[src/rtl/ads8528_responder.sv]
// rtl/ads8528_responder.sv - ADC-side model of the ADS8528 parallel interface.
// Conversion timing, sample capture, RD readback and two-word config writes.
module ads8528_responder #(
    parameter int CONV_CYCLES = 33,
    parameter int DATA_W      = 16
) (
    input  logic                  clk,
    input  logic                  rst,
    input  logic                  convst_A,
    input  logic                  convst_B,
    input  logic                  convst_C,
    input  logic                  convst_D,
    input  logic                  CS,
    input  logic                  read,
    input  logic                  write,
    input  logic [DATA_W-1:0]     db_in,
    output logic [DATA_W-1:0]     db_out,
    output logic                  db_oe,
    output logic                  busy,
    input  logic [8*DATA_W-1:0]   sample_bus,
    output logic [31:0]           config_reg,
    output logic [15:0]           frame_count
);

    typedef enum logic {IDLE, CONV} state_t;

    state_t            state, next_state;
    logic [7:0]        cnt, cnt_d;
    logic [3:0]        mask, mask_d;
    logic              done;
    logic [3:0]        cv, cv_prev, cv_rise;
    logic              rd_prev, wr_prev;
    logic              rd_fall, rd_rise, wr_rise;
    logic              wr_blocked;
    logic [2:0]        rd_ptr;
    logic              wr_ptr;
    logic [DATA_W-1:0] samples [8];

    assign cv      = {convst_D, convst_C, convst_B, convst_A};
    assign cv_rise = cv & ~cv_prev;
    assign rd_fall = ~read & rd_prev;
    assign rd_rise = read & ~rd_prev;
    assign wr_rise = write & ~wr_prev;
    assign busy    = (state == CONV);

    always_ff @(posedge clk or posedge rst) begin
        if (rst) begin
            state <= IDLE;
            cnt   <= '0;
            mask  <= '0;
        end else begin
            state <= next_state;
            cnt   <= cnt_d;
            mask  <= mask_d;
        end
    end

    always_comb begin
        next_state = state;
        cnt_d      = cnt;
        mask_d     = mask;
        done       = 1'b0;
        case (state)
            IDLE: begin
                if (|cv_rise) begin
                    next_state = CONV;
                    cnt_d      = 8'(CONV_CYCLES - 1);
                    mask_d     = cv_rise;
                end
            end
            CONV: begin
                if (cnt == 8'd0) begin
                    next_state = IDLE;
                    done       = 1'b1;
                end else begin
                    cnt_d = cnt - 8'd1;
                end
            end
            default: next_state = IDLE;
        endcase
    end

    // Only pairs that saw a CONVST edge are refreshed; the others keep their last frame.
    always_ff @(posedge clk or posedge rst) begin
        if (rst) begin
            for (int k = 0; k < 8; k++) samples[k] <= '0;
            frame_count <= '0;
        end else if (done) begin
            for (int k = 0; k < 8; k++)
                if (mask[k/2]) samples[k] <= sample_bus[k*DATA_W +: DATA_W];
            frame_count <= frame_count + 16'd1;
        end
    end

    always_ff @(posedge clk or posedge rst) begin
        if (rst) begin
            cv_prev <= '0;
            rd_prev <= 1'b1;
            wr_prev <= 1'b1;
        end else begin
            cv_prev <= cv;
            rd_prev <= read;
            wr_prev <= write;
        end
    end

    always_ff @(posedge clk or posedge rst) begin
        if (rst) begin
            db_oe  <= 1'b0;
            db_out <= '0;
            rd_ptr <= '0;
        end else begin
            db_oe <= ~CS & ~read;
            if (rd_fall && !CS)
                db_out <= (state == IDLE) ? samples[rd_ptr] : '0;
            if (done)
                rd_ptr <= '0;
            else if (rd_rise && !CS && state == IDLE)
                rd_ptr <= rd_ptr + 3'd1;
        end
    end

    // A write whose low phase overlapped a selected read is dropped at its rising edge.
    always_ff @(posedge clk or posedge rst) begin
        if (rst) begin
            wr_blocked <= 1'b0;
            wr_ptr     <= 1'b0;
            config_reg <= '0;
        end else begin
            if (wr_rise) begin
                wr_blocked <= 1'b0;
                if (!CS && !wr_blocked && read) begin
                    if (!wr_ptr) config_reg[31:16] <= db_in;
                    else         config_reg[15:0]  <= db_in;
                    wr_ptr <= ~wr_ptr;
                end
            end else if (!CS && !read && !write) begin
                wr_blocked <= 1'b1;
            end
        end
    end

endmodule

[config.mk]
export PLATFORM = asap7
export DESIGN_NAME = ads8528_responder
export DESIGN_NICKNAME = d
export VERILOG_FILES = /design/src/rtl/ads8528_responder.sv
export SDC_FILE = /design/constraint.sdc
export NUM_CORES = 1
export LEC_CHECK = 0
export BUFFER_PORTS_ARGS = -buffer_cell BUFx2_ASAP7_75t_R
export CAP_MARGIN = 0
export CORE_AREA = 1 1 22.1 16
export CORNER = BC
export CTS_BUF_LIST = BUFx16f_ASAP7_75t_R
export DETAILED_ROUTE_END_ITERATION = 16
export DIE_AREA = 0 0 23.1 17
export GPL_TIMING_DRIVEN = 0
export PLACE_DENSITY = 0.77
export RECOVER_POWER = 50
export SYNTH_ARGS = -nofsm -noshare
export SYNTH_HDL_FRONTEND = slang
export SYNTH_SLANG_ARGS = --single-unit
[constraint.sdc]
# times in ps, capacitances in fF
create_clock -name clk -period 630 [get_ports clk]
set_clock_uncertainty 15 [all_clocks]
set_input_delay 126 -clock clk [delete_from_list [all_inputs] [get_ports clk]]
set_output_delay 126 -clock clk [all_outputs]
set_load 0.5 [all_outputs]
Yosys cells after proc, flatten, opt, wreduce, memory -nomap -nowiden --
Cells that the tools add are included.
Storage, ports and cells: word-level logic and storage cells 81, input bits 153, flip-flop bits (word level) 217, output and inout port bits 66
Cells by class: equality and inequality tests 2, reduce and logical (&&, ||, !) cells 24, order comparisons 1, $add $sub $neg 3, bitwise logic cells 13, mux-type cells 16
Operators with widths (count):
- $bmux 16 s3 | 1
- $mux 16 | 3
- $add 16x1->16 const B | 1
- $mux 8 | 2
- $pmux 8 s2 | 1
- $reduce_and 2->1 | 7
- $logic_not 8->1 | 1
- $sub 8x1->8 const B | 1
- $logic_and 1x1->1 | 7
- $mux 1 | 6
- $mux 3 | 2
- $not 1->1 | 6
- $reduce_and 3->1 | 2
- $and 1x1->1 | 4
- $and 4x4->4 | 1
- $ge 4x4->1 const B | 1
- $logic_not 1->1 | 4
- $ne 2x2->1 const B | 2
- $not 3->4 | 1
- $not 4->4 | 1
- $reduce_bool 2->1 | 2
- $reduce_or 4->1 | 1
- $add 3x1->3 const B | 1
- $pmux 1 s2 | 1

Longest topological paths before layout --
Gate-level depths: netlist (run 1).
word-level depth 6, gate-level depth with buffers 7, mapped depth without buffers 4

Worst setup path after synthesis (run 1) --
Ideal clock, no wire load.
path type input port to flip-flop, start input write, end register config_reg[10], data required time 600.3 ps, buffers on the path 2, library setup time 14.7 ps, cell stages on the path 6, arrival 239.2 ps, setup slack 361.2 ps, cell sequence NAND2x1 -> OR5x1 -> BUFx2 -> BUFx2 -> NAND2x1 -> OA21x2
On the way: word-level cells in the longest chain between the ends 2
Ends and longest elaborated chain:
- start, declared | line 15 | input logic write,
- $and 1x1->1 | line 43 | assign wr_rise = write & ~wr_prev;
- $reduce_and 3->1 (no source line)
- end signal, assigned | line 134 | else config_reg[15:0] <= db_in;
- end, declared | line 21 | output logic [31:0] config_reg,
Every way passes these cells. A chain may end at the register's enable or synchronous reset.

==> results.json, run 1 <==
{
  "worst_slew_pin_slew_ps": 406.1,
  "cts_tree": "built",
  "largest_reg_flops": 128,
  "clock_path_buffers": 3,
  "synth_cell_type_count": 32,
  "postCtsHoldBufs": 0,
  "path_clk_slew_ps": 13,
  "initialDrtViolationCount": 359,
  "initial_core_util_pct": 50.27,
  "synth_top_flop_cell": "DFFASRHQNx1",
  "powerDensity_nw_per_um2": 13040,
  "die_w_um": 23.10,
  "grt_max_degree": 87,
  "maxCapViolations": 1,
  "wire_per_inst_um": 2.232,
  "gp_congestion": 0.5934,
  "slew-limit-headroom_pct": -26.90,
  "min_period_ps": 434.3,
  "hold_start": "frame_count[4]",
  "core_area_um2": 312.7,
  "violations": "max-capacitance violations, max-slew violations",
  "rows": 55,
  "synthTopCellsByCount": "DFFASRHQNx1, INVx1, OA21x2, OR2x2, NAND2x1",
  "drtPass1Iterations": 4,
  "grt_pass1_vias": 10470,
  "cp.required_ps": 685,
  "ant_nets": 0,
  "end_kind": "asynchronous set/reset pin",
  "peakVddDrop_mv": 4.309,
  "vias": 11560,
  "clk_latency_ps": 54,
  "rsz0062_at_grt": "false",
  "crit_start": "rst",
  "cts-resized-gates": 0,
  "crit_type": "in2async",
  "route.detailed.drc": 0,
  "wl_um": 3719,
  "grt_use_total_pct": 11.30,
  "synth_top_area_share_pct": 52.33,
  "die_h_um": 17,
  "synth_largest_area_cell": "DFFASRHQNx1",
  "ys_seq_elements": 217,
  "power.total_w": 0.002485,
  "cp_data_arrival_time_ps": 489,
  "hold_violations": 0,
  "cp_max_fo": 86,
  "wl_m4_um": 527,
  "slew_violations": 63,
  "seq_area_frac_synth_pct": 52.33,
  "dp_hpwl_um": 2900,
  "ios": 219,
  "n_fill_cell": 1679,
  "synth.most_common_cell": "DFFASRHQNx1",
  "numCtsBuffers": 13,
  "fin_crit_sh_pct": 68.93,
  "grt-ovfl-total": 0,
  "synth.area.top_cells": "DFFASRHQNx1, OA21x2, OR2x2",
  "leakage_nw": 98.44,
  "h-tree-depth": 1,
  "r2r_start": "cnt[1]",
  "avgSynthCellArea_um2": 0.1430,
  "drive_above_1_share_pct": 44.22,
  "outcome": "finished with violations",
  "setup_viol": 0,
  "clockRootBuffer": "BUFx16f",
  "grt_pass1_wl_um": 5635,
  "fp.dieArea_um2": 392.7,
  "final_nets": 1703,
  "netlist_area_um2": 157.2,
  "n_antenna_cell": 0,
  "viasPerCell": 6.939,
  "seqCellArea_um2": 82.26,
  "multiInputGateArea_um2": 60.14,
  "startpoint_type": "input pin",
  "m3_length_um": 1586,
  "async_reset_ff_share_pct": 100.0,
  "area_growth_pct": 21.20,
  "wl_m2_um": 1396,
  "hold_class": "reg2reg",
  "cts_setup_buffers": 0,
  "io_buffers": 218,
  "fmax_mhz": 2303,
  "synth_warnings": 1,
  "finalSetupTns_ps": 0,
  "clock-sinks": 217,
  "syn_inst": 1099
}
-- cell type report --
type / count / area share [%]
clock buffer: 13 / 2.189
multi-input combinational: 601 / 31.57
buffer: 64 / 2.602
timing repair buffer: 220 / 8.548
tie: 217 / 4.982
clock inverter: 8 / 0.2908
sequential: 217 / 43.17
inverter: 216 / 4.966
tap: 110 / 1.684
-- per-stage QoR --
stage | setup WS [ps] | hold WS, ps | util, % | std cells | area, um2
6_report | 195.7 | 28.56 | 60.92 | 1666 | 190.5
5_1_grt | 163.9 | 30.88 | 60.92 | 1666 | 190.5
4_1_cts | 326.8 | 29.33 | 61.13 | 1666 | 191.2
3_5_place_dp | 327.9 | 29.14 | 59.62 | 1645 | 186.4
3_3_place_gp | 118.6 | 27.63 | 59.40 | 1643 | 185.8
2_1_floorplan | 204.2 | 25.36 | - | 1315 | 166.7
-- worst max-delay path, stage by stage --
cell,delay [ps]
BUFx2,11
INVx1,136
BUFx2,115
BUFx16f,41
-- cell families (layout without fill, tap and decap cells) --
| family | count (synthesis) | after routing | share of synthesized area (%) |
|---|---|---|---|
| AND/OR/NAND/NOR | 318 | 318 | 18.37 |
| XOR/XNOR | 19 | 19 | 1.948 |
| flip-flops | 217 | 217 | 52.33 |
| other | 1 | 217 | 0.02782 |
| AO/OA/AOI/OAI | 264 | 264 | 18.09 |
| buffers and inverters | 280 | 521 | 9.228 |
-- routing by layer --
metal / vias up / GRT usage, %
M7: - / 0
M5: 2 / 3.529
M4: 178 / 2.935
M3: 888 / 19.70
M2: 6301 / 30.09
M6: 2 / 0
M1: 4190 / -
-- worst paths after layout --
kind	depth (start not counted)	slack, ps	end
worst min register to register	1	29	frame_count[4]
worst min-delay path	1	29	frame_count[4]
worst max-delay path	4	196	samples[22]
max in group clk	2	330	busy
min in group asynchronous	2	141	db_oe
worst max register to register	6	364	samples[66]
-- report_power, final --
group / switching [W] / leakage [nW] / internal [W]
registers: 0.000140 / 24.7 / 0.000817
logic: 0.000459 / 69.2 / 0.000687
clock network: 0.000187 / 4.60 / 0.000195
-- placed cells by master, fill, tap and decap left out --
| cell | count |
|---|---|
| AND3x1 | 4 |
| BUFx16f | 14 |
| AND2x2 | 5 |
| DFFASRHQNx1 | 217 |
| AOI21x1 | 1 |
| AO21x1 | 5 |
| INVx4 | 2 |
| NOR3x1 | 1 |
| INVx1 | 217 |
| AO221x2 | 1 |
| OR5x1 | 7 |
| OR2x2 | 131 |
| AO32x1 | 20 |
| INVx3 | 1 |
| XNOR2x2 | 18 |
| OAI21x1 | 2 |
| TIEHIx1 | 217 |
| BUFx2 | 279 |
| AO221x1 | 1 |
| INVx5 | 1 |
| OA211x2 | 63 |
| AND5x1 | 7 |
| AND4x1 | 1 |
| INVx2 | 3 |
| BUFx6f | 4 |
| OR4x1 | 8 |
| NAND2x1 | 104 |
| AND5x2 | 1 |
| XNOR2x1 | 1 |
| OA21x2 | 165 |
| NOR2x1 | 9 |
| AOI211x1 | 1 |
| AO22x1 | 5 |
| OR3x1 | 40 |
Note: power is estimated with default switching activity, not from simulation.
==> run 2, diff against run 1 <==
- CORE_AREA: 1 1 22.1 16 -> 1 1 21.4 15.5
- DIE_AREA: 0 0 23.1 17 -> 0 0 22.4 16.5
- PLACE_DENSITY: 0.77 -> 0.79
- clock period: 630 -> 430 ps (I/O delays scaled with it)
==> run 2 against run 1 <==
Compared with the run above: the run now ends clean; clock-buffer cell count is the same; first-iteration DRC count shrank 14%; critical endpoint is now samples[28]; final cell count shrank 0.18%; sequential share of layout area shrank 0.17 points.
==> results.json, run 2 (same netlist as run 1, synthesis figures left out) <==
{
  "pwr-share-seq_pct": 38.4,
  "grt_pass1_wl_um": 5487,
  "fin_hold_ws_ps": 19.34,
  "h-tree-depth": 1,
  "wl_m2_um": 1353,
  "dp_hpwl_um": 2853,
  "switchingPower_w": 0.001155,
  "cts_tree": "built",
  "leakage_nw": 99.19,
  "clock_path_buffers": 3,
  "final_nets": 1704,
  "cts_setup_buffers": 0,
  "drtPass1Iterations": 3,
  "ant_nets": 0,
  "hold_class": "in2reg",
  "grt_pass1_vias": 10370,
  "numCtsBuffers": 13,
  "min_period_ps": 288.8,
  "comb_power_share_pct": 46.0,
  "switching_share_pct": 31.68,
  "wl_um": 3656,
  "die_h_um": 16.50,
  "clk_latency_ps": 54,
  "startpoint_type": "input pin",
  "reg2reg_setup_slack_ps": 165,
  "postCtsHoldBufs": 0,
  "m3_length_um": 1565,
  "powerDensity_nw_per_um2": 19060,
  "fin_crit_sh_pct": 67.17,
  "crit_type": "in2async",
  "route.detailed.drc": 0,
  "grt_use_total_pct": 11.70,
  "fmax_mhz": 3462,
  "preCtsSetupSlack_ps": 168.1,
  "grt_max_degree": 61,
  "post-route-util_pct": 65.67,
  "p_clk_share_pct": 15.6,
  "initialDrtViolationCount": 310,
  "cts-resized-gates": 0,
  "die_w_um": 22.40,
  "largest_reg_flops": 128,
  "worst_slew_pin_slew_ps": 276.4,
  "rows": 53,
  "setup_slack_ps": 141.2,
  "slew-limit-headroom_pct": 13.64,
  "vias": 11520,
  "slew_violations": 0,
  "gp_congestion": 0.5928,
  "wl_m4_um": 523,
  "clock-sinks": 217,
  "wire_per_inst_um": 2.198,
  "path_clk_slew_ps": 13,
  "outcome": "finished clean",
  "cp_data_arrival_time_ps": 342,
  "area_growth_pct": 21.69,
  "peakVddDrop_mv": 5.674,
  "core_area_um2": 291.3,
  "grt-ovfl-total": 0,
  "final_cell_mix": "BUFx2, DFFASRHQNx1, TIEHIx1",
  "clockRootBuffer": "BUFx16f",
  "n_antenna_cell": 0,
  "post_dp_cell_area_um2": 186.7,
  "p_int_w": 0.002490,
  "viasPerCell": 6.928,
  "drive_above_1_share_pct": 44.38,
  "end_kind": "asynchronous set/reset pin",
  "fp.dieArea_um2": 369.6,
  "rsz0062_at_grt": "false",
  "maxCapViolations": 0,
  "cp.required_ps": 483,
  "n_fill_cell": 1583,
  "cp_max_fo": 60,
  "final_common_cell": "BUFx2",
  "power.total_w": 0.003645,
  "ios": 219,
  "setup_viol": 0,
  "initial_core_util_pct": 53.96,
  "hold_violations": 0,
  "design_area_um2": 191.3,
  "io_buffers": 218
}
==> run 2: changes by cell type in the layout (fill, tap and decap cells not counted), sizes merged <==
cell / before / now
INV: 224 / 223
CKINVDC: 0 / 1
BUF: 297 / 298
==> run 2: area by class of cell <==
class / instances / area, um2 / share of cell area, %
buffer: 64 / 4.884 / 2.553
clock buffer: 13 / 4.170 / 2.180
clock inverter: 8 / 0.9040 / 0.4725
inverter: 216 / 9.448 / 4.939
multi-input combinational: 601 / 60.20 / 31.47
sequential: 217 / 82.26 / 43.00
tap: 106 / 3.091 / 1.616
tie: 217 / 9.492 / 4.962
timing repair buffer: 221 / 16.85 / 8.810
==> run 2: power by group through the flow <==
stage | registers (W) | logic, W | clock network [W]
after floorplan | 0.00139 | 0.00142 | 0
after global placement | 0.00142 | 0.00165 | 0
after detailed placement | 0.00142 | 0.00167 | 0
after CTS | 0.00140 | 0.00168 | 0.000574
after global routing | 0.00142 | 0.00175 | 0.000594
final | 0.00140 | 0.00168 | 0.000569
==> run 2: worst max-delay path, cell delays in order <==
cell and delay, ps:
BUFx2 11, INVx1 101, BUFx16f 45, BUFx16f 22
BUFx16f 27
==> run 2: final timing paths <==
path                                     start        endpoint  cells past startpoint
min in group asynchronous                  rst  config_reg[16]                      2
worst max register to register          cnt[0]          cnt[6]                      6
worst min register to register  frame_count[4]  frame_count[4]                      1
worst min-delay path                  convst_C      cv_prev[2]                      1
worst max-delay path                       rst     samples[28]                      5
max in group clk                          busy            busy                      2
==> run 2: layer usage <==
layer,vias to the layer above,global-route usage [%]
M1,4190,-
M6,0,0
M7,-,0
M5,2,3.838
M2,6215,30.83
M4,172,2.992
M3,943,20.58
==> run 2: per-stage QoR <==
stage,setup TNS (ps),cells
final,0,1663
after global routing,0,1663
after CTS,0,1663
after detailed placement,0,1642
after global placement,-64.57,1639
after floorplan,0,1315
==> run 3, diff against run 2 <==
- clock period: 430 -> 267 ps (I/O delays scaled with it)
==> run 3 against run 2 <==
Compared with the run above: worst hold slack lost 20 ps; combinational power rose by 64%; critical path type is now reg2reg; clock-buffer cell count unchanged; critical endpoint is now samples[45]; first-iteration DRC count up 9.4%; the run now ends with negative hold slack unresolved; die area unchanged; via count increased by 6.2%; sequential share of layout area is 2.2 points lower.
==> results.json, run 3 (same netlist as run 1, synthesis figures left out) <==
{
  "clockRootBuffer": "BUFx16f",
  "cts_tree": "built",
  "clock-sinks": 217,
  "maxCapViolations": 0,
  "fp.dieArea_um2": 369.6,
  "cp.required_ps": 288,
  "preCtsSetupSlack_ps": 31.65,
  "gp_congestion": 0.5937,
  "n_antenna_cell": 0,
  "min_period_ps": 250.6,
  "hold_violations": 3,
  "viasPerCell": 6.772,
  "io_buffers": 218,
  "worst_slew_pin_slew_ps": 313.0,
  "die_w_um": 22.40,
  "crit_type": "reg2reg",
  "area_growth_pct": 28.24,
  "initialDrtViolationCount": 339,
  "final_nets": 1848,
  "post-route-util_pct": 69.20,
  "grt_max_degree": 83,
  "ios": 219,
  "grt_pass1_vias": 11180,
  "h-tree-depth": 1,
  "route.detailed.drc": 0,
  "drive_above_1_share_pct": 49.18,
  "slew-limit-headroom_pct": 2.191,
  "core_area_um2": 291.3,
  "grt_use_total_pct": 12.30,
  "fmax_mhz": 3991,
  "min_to": "samples[96]",
  "largest_reg_flops": 128,
  "r2r_start": "busy",
  "slew_violations": 0,
  "fin_crit_sh_pct": 93.85,
  "violations": "negative hold slack",
  "numCtsBuffers": 13,
  "reg2reg_setup_slack_ps": 16,
  "path_clk_slew_ps": 21,
  "rsz0062_at_grt": "false",
  "wl_um": 3807,
  "final_cell_mix": "BUFx2, DFFASRHQNx1, TIEHIx1",
  "end_kind": "flop",
  "clock_path_buffers": 3,
  "drtPass1Iterations": 4,
  "fin_hold_ws_ps": -0.5893,
  "powerDensity_nw_per_um2": 29420,
  "cp_max_fo": 10,
  "setup_viol": 0,
  "design_area_um2": 201.6,
  "hold_class": "in2reg",
  "outcome": "finished with violations",
  "grt-ovfl-total": 0,
  "post_dp_cell_area_um2": 186.3,
  "die_h_um": 16.50,
  "grt_pass1_wl_um": 5798,
  "startpoint_type": "flop",
  "vias": 12230,
  "postCtsHoldBufs": 144,
  "peakVddDrop_mv": 10.20,
  "leakage_nw": 105.2,
  "hold_start": "sample_bus[16]",
  "rows": 53,
  "finalSetupTns_ps": 0,
  "clk_latency_ps": 55,
  "cts-resized-gates": 0,
  "reg2reg_to": "samples[45]",
  "cts_setup_buffers": 0,
  "hold_depth": 2,
  "wire_per_inst_um": 2.108,
  "final_common_cell": "BUFx2",
  "initial_core_util_pct": 53.96,
  "setup_slack_ps": 16.43,
  "reg2regPathDepth": 5,
  "ant_nets": 0,
  "cp_data_arrival_time_ps": 272,
  "dp_hpwl_um": 2838
}
[run 3: cell types whose count changed in the layout (fill, tap and decap cells not counted)]
cell,before,now
BUFx16f,16,14
INVx1,216,215
CKINVDCx11,1,0
BUFx3,0,1
INVx4,2,0
BUFx2,279,422
CKINVDCx14,0,1
AND5x1,7,6
INVx3,1,3
AND5x2,1,2
BUFx6f,3,5
[run 3: worst max-delay path, cell delays in order, from the launching register on]
cell and delay [ps]:
DFFASRHQNx1 60, INVx1 38, AND5x1 48, BUFx2 30, OR2x2 18, OA21x2 15
[run 3: worst max-delay path by stage]
stage                     slack (ps)          end    from
after floorplan                    7      rd_prev     rst
after global placement           -52      rd_prev     rst
after detailed placement          32  samples[49]  cnt[1]
after CTS                         26  samples[49]  cnt[1]
after global routing               9  samples[19]     rst
final                             16  samples[45]    busy
[run 3: final cells by class]
cell class,instances,area (um2)
inverter,216,9.506
tap,106,3.091
buffer,64,5.045
sequential,217,82.26
fill,1521,89.73
timing repair buffer,365,26.86
clock inverter,7,0.8019
tie,217,9.492
multi-input combinational,601,60.38
clock buffer,13,4.170
[run 3: metal layers]
metal | part of all wire (%) | GRT usage [%] | routed length, um
M2 | 37 | 31.88 | 1409
M7 | 0 | 0 | 0
M5 | 4.4 | 3.086 | 169
M3 | 44 | 22.72 | 1693
M6 | 0 | 0 | 0
M4 | 14 | 3.211 | 534
[run 3: power by group]
part / switching (W) / total [W] / internal, W
registers: 0.000336 / 0.00226 / 0.00192
clock network: 0.000448 / 0.000912 / 0.000464
logic: 0.00110 / 0.00276 / 0.00166
total: 0.00188 / 0.00593 / 0.00405
[run 3: stage by stage]
step                      hold WS, ps  total power (W)  cells
after floorplan                 25.36         0.004519   1315
after global placement          27.78         0.004938   1639
after detailed placement        28.81         0.004967   1641
after CTS                     0.05682         0.005922   1805
after global routing           0.1043         0.006105   1806
final                         -0.5893         0.005932   1806
